File: src/rtl/pipe_stage_buf.sv
// Elastic inter-stage pipeline register: a main entry plus a one-deep skid entry
// so InReady is registered, with synchronous flush and a saturating stall counter.
module pipe_stage_buf #(
  parameter int unsigned       WIDTH  = 32,
  parameter logic [WIDTH-1:0]  BUBBLE = {WIDTH{1'b0}},
  parameter int unsigned       CNT_W  = 16
) (
  input  logic             Clk,
  input  logic             Reset,
  input  logic             Flush,
  input  logic             InValid,
  output logic             InReady,
  input  logic [WIDTH-1:0] InData,
  output logic             OutValid,
  input  logic             OutReady,
  output logic [WIDTH-1:0] OutData,
  output logic [1:0]       Occupancy,
  output logic [CNT_W-1:0] StallCnt
);

  // State bits are {skid_valid, main_valid}; 2'b10 cannot be reached.
  typedef enum logic [1:0] {
    EMPTY = 2'b00,
    ONE   = 2'b01,
    FULL  = 2'b11
  } state_t;

  localparam logic [CNT_W-1:0] STALL_MAX = {CNT_W{1'b1}};

  state_t             state_r;
  state_t             state_nxt_s;
  logic [WIDTH-1:0]   main_data_r;
  logic [WIDTH-1:0]   main_data_nxt_s;
  logic [WIDTH-1:0]   skid_data_r;
  logic [WIDTH-1:0]   skid_data_nxt_s;
  logic               in_ready_r;
  logic               in_ready_nxt_s;
  logic [1:0]         occupancy_r;
  logic [1:0]         occupancy_nxt_s;
  logic [CNT_W-1:0]   stall_cnt_r;
  logic               main_valid_s;
  logic               push_s;
  logic               pop_s;

  assign main_valid_s = state_r[0];
  assign push_s       = InValid && in_ready_r;
  assign pop_s        = main_valid_s && OutReady;

  // Next-state and next-data selection for the handshake and flush.
  always_comb begin
    state_nxt_s     = state_r;
    main_data_nxt_s = main_data_r;
    skid_data_nxt_s = skid_data_r;
    if (Flush) begin
      state_nxt_s     = EMPTY;
      main_data_nxt_s = BUBBLE;
      skid_data_nxt_s = BUBBLE;
    end else begin
      case (state_r)
        EMPTY: begin
          if (push_s) begin
            main_data_nxt_s = InData;
            state_nxt_s     = ONE;
          end else begin
            state_nxt_s     = EMPTY;
          end
        end
        ONE: begin
          if (push_s && pop_s) begin
            main_data_nxt_s = InData;
          end else if (push_s) begin
            skid_data_nxt_s = InData;
            state_nxt_s     = FULL;
          end else if (pop_s) begin
            main_data_nxt_s = BUBBLE;
            state_nxt_s     = EMPTY;
          end else begin
            state_nxt_s     = ONE;
          end
        end
        FULL: begin
          // InReady is low here, so only a pop can move the state.
          if (pop_s) begin
            main_data_nxt_s = skid_data_r;
            skid_data_nxt_s = BUBBLE;
            state_nxt_s     = ONE;
          end else begin
            state_nxt_s     = FULL;
          end
        end
        default: begin
          state_nxt_s     = EMPTY;
          main_data_nxt_s = BUBBLE;
          skid_data_nxt_s = BUBBLE;
        end
      endcase
    end
  end

  // Derive the registered InReady and Occupancy from the next state.
  always_comb begin
    in_ready_nxt_s  = 1'b1;
    occupancy_nxt_s = 2'd0;
    case (state_nxt_s)
      EMPTY: begin
        in_ready_nxt_s  = 1'b1;
        occupancy_nxt_s = 2'd0;
      end
      ONE: begin
        in_ready_nxt_s  = 1'b1;
        occupancy_nxt_s = 2'd1;
      end
      FULL: begin
        in_ready_nxt_s  = 1'b0;
        occupancy_nxt_s = 2'd2;
      end
      default: begin
        in_ready_nxt_s  = 1'b1;
        occupancy_nxt_s = 2'd0;
      end
    endcase
  end

  // Storage and status registers.
  always_ff @(posedge Clk) begin
    if (Reset) begin
      state_r     <= EMPTY;
      main_data_r <= BUBBLE;
      skid_data_r <= BUBBLE;
      in_ready_r  <= 1'b1;
      occupancy_r <= 2'd0;
    end else begin
      state_r     <= state_nxt_s;
      main_data_r <= main_data_nxt_s;
      skid_data_r <= skid_data_nxt_s;
      in_ready_r  <= in_ready_nxt_s;
      occupancy_r <= occupancy_nxt_s;
    end
  end

  // Saturating stall counter; Flush deliberately leaves it alone.
  always_ff @(posedge Clk) begin
    if (Reset) begin
      stall_cnt_r <= {CNT_W{1'b0}};
    end else if (main_valid_s && !OutReady && (stall_cnt_r != STALL_MAX)) begin
      stall_cnt_r <= stall_cnt_r + CNT_W'(1);
    end else begin
      stall_cnt_r <= stall_cnt_r;
    end
  end

  assign InReady   = in_ready_r;
  assign OutValid  = main_valid_s;
  assign OutData   = main_data_r;
  assign Occupancy = occupancy_r;
  assign StallCnt  = stall_cnt_r;

endmodule

File: config.mk
export PLATFORM = ihp-sg13g2
export DESIGN_NAME = pipe_stage_buf
export DESIGN_NICKNAME = d
export VERILOG_FILES = /design/src/rtl/pipe_stage_buf.sv
export SDC_FILE = /design/constraint.sdc
export NUM_CORES = 1
export LEC_CHECK = 0
export BUFFER_PORTS_ARGS = -buffer_cell sg13g2_buf_2
export CAP_MARGIN = 20
export CORE_ASPECT_RATIO = 0.9
export CORE_MARGIN = 20
export CORE_UTILIZATION = 40
export CTS_BUF_LIST = sg13g2_buf_8
export DETAILED_ROUTE_END_ITERATION = 12
export PLACE_DENSITY = 0.63
export SLEW_MARGIN = 40
export SYNTH_ARGS = -nofsm -noshare
export SYNTH_HDL_FRONTEND = slang
export SYNTH_SLANG_ARGS = --single-unit
File: constraint.sdc
create_clock -name Clk -period 3.3 [get_ports Clk]
set_input_delay 0.165 -clock Clk [delete_from_list [all_inputs] [get_ports Clk]]
set_output_delay 0.165 -clock Clk [all_outputs]
set_load 0.02 [all_outputs]
# Word-level counts from Yosys, hierarchy flattened
# Index checks and enable logic that the tools add are counted.
word_totals:
  regBits: 85
  inputBits: 37
classes:
  muxes: 17
  bitwise: 1
  add_sub_neg: 1
  n_reduce_logical: 10
  eq_ne: 11
op_table:
  columns: ["cell", "count"]
  rows:
  - ["$mux W32", 6]
  - ["$pmux W32 S3", 2]
  - ["$add A16 B1 Y16 const B", 1]
  - ["$ne A16 B16 Y1 const B", 1]
  - ["$mux W2", 4]
  - ["$ne A2 B2 Y1 const B", 4]
  - ["$reduce_and A4 Y1", 2]
  - ["$ne A3 B3 Y1 const B", 2]
  - ["$pmux W2 S3", 1]
  - ["$logic_and A1 B1 Y1", 5]
  - ["$eq A2 B1 Y1 const B", 2]
  - ["$eq A2 B2 Y1 const B", 2]
  - ["$pmux W2 S2", 1]
  - ["$mux W1", 3]
  - ["$logic_not A2 Y1", 1]
  - ["$reduce_or A2 Y1", 1]
  - ["$logic_not A1 Y1", 1]
  - ["$not A1 Y1", 1]

# Logic depth before layout (Yosys ltp)
# Gate-level depths: netlist of run 1.
logic_depth:
  depth_word: 8
  mapped_depth: 6

# Least setup slack after synthesis of run 1
# Ideal clock, no wire load.
synth_path:
  kind: "register to register"
  from: "reg state_r[0]"
  to: "reg stall_cnt_r[11] (netlist: StallCnt[11])"
  setup_time_ns: 0.122
  path_slack_ns: 2.051
  required_time_ns: 3.178
  synth_period_minus_slack_ns: 1.249
  path_stages_with_launch: 5
  arrival_ns: 1.127
  path_cell_list: "dfrbpq_1 > nand3b_1 > nor4_2 > and4_1 > mux2_1"
synth_via:
  elab_chain_len: 2
synth_rtl:
  columns: ["element", "line_no", "text"]
  rows:
  - ["start, declared", "30", "state_t state_r;"]
  - ["start signal, assigned", "133", "state_r <= state_nxt_s;"]
  - ["$logic_and A1 B1 Y1 (2 in a row)", "145", "end else if (main_valid_s && !OutReady && (stall_cnt_r != STALL_MAX)) begin"]
  - ["end signal, assigned", "144", "stall_cnt_r <= {CNT_W{1'b0}};"]
  - ["end signal, assigned", "146", "stall_cnt_r <= stall_cnt_r + CNT_W'(1);"]
  - ["end signal, assigned", "148", "stall_cnt_r <= stall_cnt_r;"]
  - ["end, declared", "40", "logic [CNT_W-1:0] stall_cnt_r;"]
# No other way between the ends.
# A chain may end at the register's enable or synchronous reset.

# Final worst setup path of run 1
layout_path:
  from: "reg state_r[0]"
  to: "reg skid_data_r[9]"
layout_via:
  elab_chain_len: 4
layout_rtl:
  columns: ["element", "line_no", "text"]
  rows:
  - ["$logic_and A1 B1 Y1", "47", "assign pop_s = main_valid_s && OutReady;"]
  - ["$logic_and A1 B1 Y1", "69", "if (push_s && pop_s) begin"]
  - ["$ne A2 B2 Y1 (no source line)", null, null]
  - ["$reduce_and A4 Y1 (no source line)", null, null]
  - ["end signal, assigned", "135", "skid_data_r <= skid_data_nxt_s;"]
  - ["end, declared", "34", "logic [WIDTH-1:0] skid_data_r;"]
# Parallel ways exist; a longest one is shown, timed or not.

==> reports/metrics.yaml, run 1 <==
outcome:
  status: "finished with violations"
  failed_checks: "max-fanout violations"
die:
  die_h_um: 166
  start_util: 0.416
  die_area_sq_um: 29700
  core_area_sq_um: 16800
  rows: 32
  num_tap_cells: 0
  num_io_pins: 89
  chipWidth_um: 179
logic_synthesis:
  synth_top_area_share: 0.595
  yosys_warnings: 1
  synth_comb_area_leader: "simple AND/OR/NAND/NOR gates"
  synth_area_sq_um: 7010
  synth_area_leaders: "dfrbpq_1 (59%), nor2_1 (8.3%), a221oi_1 (7.0%), nor3_1 (5.6%), a22oi_1 (5.0%)"
  yosys.area_share.simple: 0.203
  yosys.cell_types.count: 26
  synth_area_per_cell_sq_um: 18.3
  syn_inst: 382
  synthMuxAreaShare: 0.0207
  ys_seq_elements: 85
  synth_compound_area_frac: 0.142
  synthXorXnorAreaFrac: 0
  synth_seq_area_share: 0.595
  synth_top_cell_by_area: "dfrbpq_1"
place:
  dpl.hpwl_um: 11200
  gp_congestion: 0.491
  dp_cells: 562
  port_buffers: 88
timing:
  max_freq_ghz: 0.719
  finalSetupViolations: 0
  drv_fanout: 1
  finalMaxSlewViolations: 0
  finClkSkew_ns: 0.00319
  rsz0062_at_grt: "no"
  hold_viol: 0
  period_share: 0.421
  final.setup.tns_ns: 0
  layout_min_cycle_time_ns: 1.39
  slew_headroom: 0.854
  worst_slew_pin_slew_ns: 0.367
detailed_routing:
  dr.pass1.iters: 4
  drt_iter0_markers: 133
  routedWlPerCell_um: 23.8
  wl_um: 14100
  drcViolationCount: 0
  viasPerCell: 5.57
  drtAntennaViolNets: 0
  vias: 3284
global_routing:
  grt_max_degree: 17
  grt_pass1_vias: 3405
  grt.overflow.total: 0
  grt_usage: 0.0652
  grt_pass1_wl_um: 21600
  antenna_found_initial: 0
clocking:
  cts_hold_buffers: 0
  clk_latency_ns: 0.23
  cts_buffers: 17
  ctsResizeCount: 0
  cts_max_path_buffers: 2
  clk_pin_slew_ns: 0.03
  post-cts-setup-buffer-count: 0
  cts.sinks: 85
  h-tree-depth: 4
  cts_tree: "built"
  cts_root_buffer: "buf_8"
cells_and_area:
  instances_no_fill: 590
  final_common_cell: "buf_2"
  final_cell_mix: "buf_2 (88), dfrbpq_1 (85), tiehi (85)"
  drive_above_1_share: 0.180
  fillers: 977
  finalNetCount: 618
  diodes: 0
  syn_to_final_growth_pct: 27.5
critical_path:
  cp.arrival_ns: 1.49
  worstPathMaxFanout: 8
  worstSetupPathType: "reg -> reg"
  start_kind: "flip-flop"
  worstPathRequired_ns: 3.40
  endpoint_kind: "flip-flop"
worst_hold_path:
  hold_path.class: "in -> reg"
power_and_ir_drop:
  p_per_area_nw_per_um2: 248
  ir_drop_v: 0.00569
  p_leak_nw: 531
flow_run:
  drv_cap: 0
==> worst paths after layout <==
kind,slack (ns),end,from,depth (start not counted)
worst max register to register,1.91,skid_data_r[9],state_r[0],6
worst min-delay path,0.14,skid_data_r[0],InData[0],3
worst min register to register,0.30,OutData[13],OutData[13],2
worst max-delay path,1.91,skid_data_r[9],state_r[0],6
==> state kept, by name, indices dropped and copies added (netlist names) <==
name / cells
StallCnt: 16
InReady: 1
Occupancy: 2
state_r: 2
OutData: 32
skid_data_r: 32
==> through the flow <==
| stage | util | setup WS (ns) | cell area, sq um | power, mW | hold WS (ns) |
|---|---|---|---|---|---|
| 6_report | 0.530 | 1.91 | 8930 | 2.21 | 0.144 |
| 5_1_grt | 0.530 | 1.77 | 8930 | 2.28 | 0.127 |
| 4_1_cts | 0.530 | 1.91 | 8930 | 2.23 | 0.131 |
| 3_5_place_dp | 0.503 | 1.91 | 8470 | 1.57 | 0.296 |
| 3_3_place_gp | 0.503 | 1.96 | 8470 | 1.57 | 0.291 |
| 2_1_floorplan | - | 2.05 | 7620 | 1.52 | 0.282 |
==> metal layers <==
layer / global-route usage / wire [um]
Metal2: 0.161 / 7630
Metal3: 0.106 / 6260
Metal4: 0 / 169
Metal5: 0 / 0
==> where the power goes <==
part	internal, mW	switching [mW]
sequential	1.42	0.00801
clock	0.385	0.269
combinational	0.0470	0.0834
total	1.85	0.361
==> cell families after synthesis <==
| family | count (synthesis) |
|---|---|
| muxes | 8 |
| buffers and inverters | 39 |
| and+or+nand+nor | 167 |
| AOI/OAI and AO/OA | 82 |
| other | 1 |
| DFF | 85 |
==> worst max-delay path, stage by stage, from the launching register on <==
cell and delay [ns]:
dfrbpq_1 0.25, nor2b_1 0.25, mux2_1 0.20, buf_1 0.19
buf_1 0.20, a22oi_1 0.09, nor2_1 0.08
==> Yosys cell counts, drive strengths merged <==
master	instances
and3	2
nor2	80
and2	3
or3	1
dfrbpq	85
inv	9
buf	30
nand3	6
nand2b	1
o21ai	1
a21oi	12
a22oi	32
tiehi	1
or4	2
nand4	6
a21o	3
or2	3
mux2	8
nand3b	2
nor4	2
nand2	6
nor2b	8
a221oi	34
nor3	43
and4	2
==> area by class of cell <==
| type | count | area (sq um) | area share |
|---|---|---|---|
| inverters | 9 | 49.0 | 0.00548 |
| clock buffers | 17 | 401 | 0.0449 |
| tie cells | 85 | 617 | 0.0691 |
| multi-input cells | 257 | 2570 | 0.287 |
| clock inverters | 11 | 59.9 | 0.00670 |
| flip-flops and latches | 85 | 4160 | 0.466 |
| repair buffers | 126 | 1070 | 0.120 |
Power figures use the tool's default switching activity.
==> run 2: changes to the inputs <==
--- a/config.mk
+++ b/config.mk
@@ -5,6 +5,7 @@
 export SDC_FILE = /design/constraint.sdc
 export NUM_CORES = 1
 export LEC_CHECK = 0
+export ABC_AREA = 1
 export BUFFER_PORTS_ARGS = -buffer_cell sg13g2_buf_2
 export CAP_MARGIN = 20
 export CORE_ASPECT_RATIO = 0.9
@@ -12,7 +13,7 @@
 export CORE_UTILIZATION = 40
 export CTS_BUF_LIST = sg13g2_buf_8
 export DETAILED_ROUTE_END_ITERATION = 12
-export PLACE_DENSITY = 0.63
+export PLACE_DENSITY = 0.65
 export SLEW_MARGIN = 40
 export SYNTH_ARGS = -nofsm -noshare
 export SYNTH_HDL_FRONTEND = slang
==> constraint.sdc (replaced) <==
create_clock -name Clk -period 1.2 [get_ports Clk]
set_input_delay 0.06 -clock Clk [delete_from_list [all_inputs] [get_ports Clk]]
set_output_delay 0.06 -clock Clk [all_outputs]
set_load 0.02 [all_outputs]
==> reports/metrics.yaml, run 2 <==
critical_path:
  critPathMaxStageDelay_ns: 0.19  # -0.06 ns
  start_kind: "flip-flop"
  crit_family: "buffers and inverters"
  r2r_setup_slack_ns: -0.38  # -2.29 ns
  worstPathMaxFanout: 3  # -5
  r2r-start: "StallCnt[1]"
  worstSetupPathType: "reg -> reg"
  cp_num_buf_inv: 10  # +8
  worstPathRequired_ns: 1.30  # -2.10 ns
  worstPathCellList: "nand2_2 -> nor3_2 -> buf_1 -> buf_1 -> buf_1 -> buf_1 -> buf_1 -> buf_1 -> buf_1 -> buf_1 -> buf_1 -> buf_2 -> nand2_1 -> nor2_2 -> nand3_1 -> a21oi_1"
  endpoint_kind: "flip-flop"
  cp.arrival_ns: 1.68  # +0.19 ns
  critPathSlowestCell: "dfrbpq_2"
  rr_endpoint: "StallCnt[6]"
  cpMostUsedCell: "buf_1"
  crit_cells: 16  # +10
  r2r_cells: 16  # +10
logic_synthesis:
  synth_area_leaders: "dfrbpq_1 (60%), a22oi_1 (10%), a21oi_1 (5.7%), nor2_1 (4.7%), o21ai_1 (4.4%)"
  synth_area_sq_um: 6950  # -0.73%
  ys_seq_elements: 85  # unchanged
  synth_top_cell_by_area: "dfrbpq_1"
  yosysMostFrequentCell: "dfrbpq_1"
  ys_top_cells_by_count: "dfrbpq_1 (85), a22oi_1 (64), nor2_1 (45), a21oi_1 (44), o21ai_1 (34)"
  synth_ff_type: "dfrbpq_1"
  yosys_warnings: 1  # unchanged
  synth_area_per_cell_sq_um: 17.8  # -3.0%
  synth_seq_area_share: 0.599  # +0.00445
  syn_inst: 391  # +2.4%
  yosys.cell_types.count: 23  # -12%
  synth_top_area_share: 0.599  # +0.00445
place:
  dpl.hpwl_um: 11400  # +1.3%
  post_dp_cell_area_sq_um: 8790  # +3.8%
  port_buffers: 88  # unchanged
  gp_congestion: 0.511  # +4.1%
die:
  chipWidth_um: 179  # -0.28%
  die_area_sq_um: 29500  # -0.56%
  num_io_pins: 89  # unchanged
  start_util: 0.414  # -0.00159
  die_h_um: 165  # -0.27%
  num_tap_cells: 0  # unchanged
  rows: 32  # unchanged
  core_area_sq_um: 16800  # -0.34%
clocking:
  clk_pin_slew_ns: 0.03  # about the same
  cts.sinks: 85  # unchanged
  h-tree-depth: 4  # unchanged
  cts_max_path_buffers: 2  # unchanged
  cts_buffers: 17  # unchanged
  cts_root_buffer: "buf_8"
  clk_latency_ns: 0.23  # about the same
  cts_tree: "built"
cells_and_area:
  diodes: 0  # unchanged
  drive_above_1_share: 0.270  # +0.0904
  final_cell_mix: "buf_2 (106), tiehi (85), dfrbpq_1 (81)"
  final_common_cell: "buf_2"
  syn_to_final_growth_pct: 36.2
  stdcell_area_sq_um: 9470  # +6.1%
  fillers: 952  # -2.6%
  finalNetCount: 676  # +9.4%
worst_hold_path:
  hold-path-endpoint: "skid_data_r[25]"
  hold_depth: 3  # unchanged
  hold_path.class: "in -> reg"
  min_from: "InData[25]"
detailed_routing:
  wl_um: 14900  # +6.2%
  wl_metal2_um: 7950  # +4.1%
  route.metal3.wl_um: 6790  # +8.4%
  viasPerCell: 5.40  # -3.0%
  drtAntennaViolNets: 0  # unchanged
  route.metal4.wl_um: 194  # +15%
  drt_iter0_markers: 123  # -7.5%
  drcViolationCount: 0  # unchanged
  dr.pass1.iters: 4  # unchanged
  vias: 3498  # +6.5%
  routedWlPerCell_um: 23.0  # -3.3%
global_routing:
  grt.overflow.total: 0  # unchanged
  antenna_found_initial: 0  # unchanged
  grt_usage: 0.0697  # +0.00455
  grt_pass1_vias: 3724  # +9.4%
  grt_pass1_wl_um: 23300  # +7.7%
  grt_max_degree: 17  # unchanged
timing:
  finClkSkew_ns: 0.00547  # +0.00228 ns
  period_share: 1.32  # +0.894
  finalWorstSetupSlack_ns: -0.379  # -2.29 ns
  finalSetupViolations: 16  # +16
  drv_fanout: 1  # unchanged
  slew_headroom: 0.892  # +0.0382
  max_freq_ghz: 0.633  # -12%
  layout_min_cycle_time_ns: 1.58  # +0.188 ns
  hold_viol: 0  # unchanged
  finalMaxSlewViolations: 0  # unchanged
  whs_ns: 0.0354  # -0.109 ns
  worst_slew_pin_slew_ns: 0.271  # -0.0959 ns
  rsz0062_at_grt: "yes"
power_and_ir_drop:
  p_leak_nw: 502  # -5.5%
  p_per_area_nw_per_um2: 651  # +160%
  power_mw: 6.17  # +180%
  ir_drop_v: 0.00519  # -8.8%
flow_run:
  drv_cap: 0  # unchanged
outcome:
  failed_checks: "max-fanout violations, negative setup slack"
  status: "finished with violations"
## run 2: cell count changes in the layout (fill, tap and decap cells not counted), sizes merged, moves of 6 or more
| cell | previous run | this run |
|---|---|---|
| mux2 | 8 | 0 |
| a22oi | 32 | 64 |
| a21oi | 12 | 49 |
| nand3 | 6 | 12 |
| inv | 20 | 32 |
| o21ai | 1 | 34 |
| a221oi | 34 | 0 |
| buf | 143 | 191 |
| nand2 | 6 | 30 |
| nor2 | 80 | 46 |
| nor3 | 43 | 8 |
## run 2: cells by family after synthesis
group                     count (synthesis)  share of synthesized area
AOI/OAI and AO/OA                       147                      0.212
and+or+nand+nor                         102                      0.122
DFF                                      85                      0.599
buffers and inverters                    51                     0.0559
xor gates and xnor gates                  5                     0.0104
other                                     1                    0.00104
## run 2: cell type report
class / count / area (sq um) / share of cell area
clock inverters: 11 / 59.9 / 0.00632
repair buffers: 175 / 1650 / 0.174
multi-input cells: 254 / 2450 / 0.258
flip-flops and latches: 85 / 4170 / 0.440
clock buffers: 17 / 401 / 0.0423
inverters: 21 / 123 / 0.0130
tie cells: 85 / 617 / 0.0651
## run 2: worst max-delay path by stage
stage	startpoint	slack [ns]	end
CTS	StallCnt[1]	-0.27	StallCnt[2]
global route	StallCnt[1]	-0.50	StallCnt[15]
finish	StallCnt[1]	-0.38	StallCnt[6]
detailed placement	StallCnt[1]	-0.26	StallCnt[8]
global placement	StallCnt[1]	-0.17	StallCnt[12]
floorplan	StallCnt[1]	-0.28	StallCnt[0]
## run 2: where the power goes
part	switching (mW)	total, mW	internal, mW
Sequential	0.0233	3.93	3.91
Clock	0.772	1.83	1.06
Combinational	0.247	0.405	0.158
## run 2: what timing repair did
action | in CTS | in global routing
resized for setup | 3 | 23
hold endpoints to repair | 1 | 0
endpoints found under the setup margin | 19 | 71
hold buffers | 1 | 0
pin swaps | 3 | 2
setup buffers | 9 | 7
## run 2: routing by layer
metal | global-route usage | share of wire | up-vias
Metal1 | - | - | 1875
Metal4 | 0 | 0.013 | 0
Metal5 | 0 | 0 | -
Metal3 | 0.114 | 0.45 | 41
Metal2 | 0.171 | 0.53 | 1582
## run 2: through the flow
stage,std cells,TNS (ns),worst slack [ns],util
after floorplan,475,-4.01,-0.284,-
after global placement,603,-2.31,-0.168,0.524
after detailed placement,603,-3.85,-0.262,0.524
after CTS,641,-3.98,-0.268,0.557
after global routing,648,-7.69,-0.504,0.565
final,648,-4.65,-0.379,0.565
## run 2: tightest hold or removal path: stages
cell and delay, ns:
buf_2 0.06, a22oi_1 0.07, nor2_1 0.04
==> run 3: changes to the inputs <==
--- a/config.mk
+++ b/config.mk
@@ -13,7 +13,7 @@
 export CORE_UTILIZATION = 40
 export CTS_BUF_LIST = sg13g2_buf_8
 export DETAILED_ROUTE_END_ITERATION = 12
-export PLACE_DENSITY = 0.65
+export PLACE_DENSITY = 0.63
 export SLEW_MARGIN = 40
 export SYNTH_ARGS = -nofsm -noshare
 export SYNTH_HDL_FRONTEND = slang
==> constraint.sdc (replaced) <==
create_clock -name Clk -period 1.5 [get_ports Clk]
set_input_delay 0.075 -clock Clk [delete_from_list [all_inputs] [get_ports Clk]]
set_output_delay 0.075 -clock Clk [all_outputs]
set_load 0.02 [all_outputs]
==> reports/metrics.yaml, run 3 (synthesized netlist as in run 2, its figures left out) <==
detailed_routing:
  vias: 3368  # -3.7%
  dr.pass1.iters: 4  # unchanged
  drcViolationCount: 0  # unchanged
  routedWlPerCell_um: 22.9  # -0.61%
  drtAntennaViolNets: 0  # unchanged
  drt_iter0_markers: 153  # +24%
  viasPerCell: 5.36  # -0.65%
  wl_um: 14400  # -3.7%
die:
  num_tap_cells: 0  # unchanged
  chipWidth_um: 179  # unchanged
  start_util: 0.414  # unchanged
  die_h_um: 165  # unchanged
  rows: 32  # unchanged
  die_area_sq_um: 29500  # unchanged
  num_io_pins: 89  # unchanged
  core_area_sq_um: 16800  # unchanged
timing:
  finClkSkew_ns: 0.00813  # +0.00266 ns
  slew_headroom: 0.907  # +0.0149
  worst_slew_pin_slew_ns: 0.234  # -0.0374 ns
  drv_fanout: 1  # unchanged
  finalSetupViolations: 13  # -3
  layout_min_cycle_time_ns: 1.55  # -0.0260 ns
  rsz0062_at_grt: "yes"
  whs_ns: 0.0477  # +0.0122 ns
  hold_viol: 0  # unchanged
  period_share: 1.04  # -0.280
  max_freq_ghz: 0.644  # +1.7%
  finalWorstSetupSlack_ns: -0.0528  # +0.326 ns
  finalMaxSlewViolations: 0  # unchanged
worst_hold_path:
  hold_path.class: "in -> reg"
critical_path:
  endpoint_kind: "flip-flop"
  worstSetupPathType: "reg -> reg"
  worstPathRequired_ns: 1.61  # +0.31 ns
  worstPathMaxFanout: 8  # +5
  cp.arrival_ns: 1.66  # -0.02 ns
  start_kind: "flip-flop"
clocking:
  cts_buffers: 17  # unchanged
  cts_tree: "built"
  h-tree-depth: 4  # unchanged
  cts_max_path_buffers: 2  # unchanged
  cts.sinks: 85  # unchanged
  cts_root_buffer: "buf_8"
  clk_latency_ns: 0.23  # about the same
  clk_pin_slew_ns: 0.03  # about the same
cells_and_area:
  postLayoutCoreUtil: 0.548  # -0.0170
  drive_above_1_share: 0.234  # -0.0360
  final_cell_mix: "buf_2 (90), tiehi (85), dfrbpq_1 (82)"
  multiInputGateArea_sq_um: 2450  # +0.15%
  final_common_cell: "buf_2"
  diodes: 0  # unchanged
  instances_no_fill: 628  # -3.1%
  fillers: 996  # +4.6%
  syn_to_final_growth_pct: 32.1
  finalNetCount: 656  # -3.0%
  regArea_sq_um: 4170  # about the same
outcome:
  status: "finished with violations"
  failed_checks: "max-fanout violations, negative setup slack"
place:
  dp_cells: 586  # -2.8%
  dpl.hpwl_um: 11000  # -3.2%
  gp_congestion: 0.503  # -1.7%
  port_buffers: 88  # unchanged
global_routing:
  grt_pass1_wl_um: 22200  # -4.7%
  grt_usage: 0.0670  # -0.00272
  grt.overflow.total: 0  # unchanged
  grt_max_degree: 17  # unchanged
  grt_pass1_vias: 3585  # -3.7%
  antenna_found_initial: 0  # unchanged
power_and_ir_drop:
  ir_drop_v: 0.00343  # -34%
  p_leak_nw: 507  # +1.0%
  p_per_area_nw_per_um2: 534  # -18%
flow_run:
  drv_cap: 0  # unchanged
run 3: cell type report:
cell class / instances / area share
clock buffer: 17 / 0.0436
clock inverter: 11 / 0.00652
inverter: 21 / 0.0130
multi-input combinational: 254 / 0.267
sequential: 85 / 0.454
tie: 85 / 0.0671
timing repair buffer: 155 / 0.149
run 3: stage by stage:
step / setup WS [ns] / instance area [sq um] / TNS (ns) / total power [mW]
3_5_place_dp: -0.0373 / 8520 / -0.109 / 3.47
5_1_grt: -0.152 / 9190 / -1.94 / 5.07
4_1_cts: -0.00355 / 9050 / -0.00355 / 4.94
6_report: -0.0528 / 9190 / -0.415 / 4.91
3_3_place_gp: 0.0635 / 8520 / 0 / 3.47
2_1_floorplan: 0.00506 / 7570 / 0 / 3.33
run 3: path summary, 6_finish.rpt:
check                        from         endpoint  slack, ns  cells after the start
setup / recovery      StallCnt[0]      StallCnt[0]      -0.05                     11
hold / removal          InData[1]   skid_data_r[1]       0.05                      3
setup reg to reg      StallCnt[0]      StallCnt[0]      -0.05                     11
hold reg to reg   skid_data_r[29]  skid_data_r[29]       0.31                      2
run 3: what timing repair did:
| item | in CTS | in global routing |
|---|---|---|
| endpoints found under the setup margin | 14 | 26 |
| gates resized for setup | 3 | 18 |
| hold endpoints to repair | 1 | 0 |
| pin swaps | 1 | 7 |
| hold buffers | 1 | 0 |
| setup buffers | 7 | 7 |
| cloned | 0 | 0 |
run 3: worst max-delay path, cell delays in order (launching register included):
cell      delay (ns)
dfrbpq_2        0.19
nand2_2         0.07
nor3_2          0.11
nand4_1         0.17
nor3_2          0.12
nand3_1         0.12
nor3_2          0.10
nand3_1         0.13
buf_4           0.13
nand2_2         0.12
buf_2           0.12
a21oi_2         0.05
run 3: routing by layer:
| metal | track usage | wire length (um) | vias to the layer above |
|---|---|---|---|
| Metal5 | 0 | 0 | - |
| Metal1 | - | - | 1831 |
| Metal3 | 0.112 | 6450 | 36 |
| Metal2 | 0.161 | 7790 | 1501 |
| Metal4 | 0.00125 | 133 | 0 |
run 3: power by group:
part	switching [mW]	internal (mW)
clock network	0.616	0.847
logic	0.192	0.106
registers	0.0175	3.13
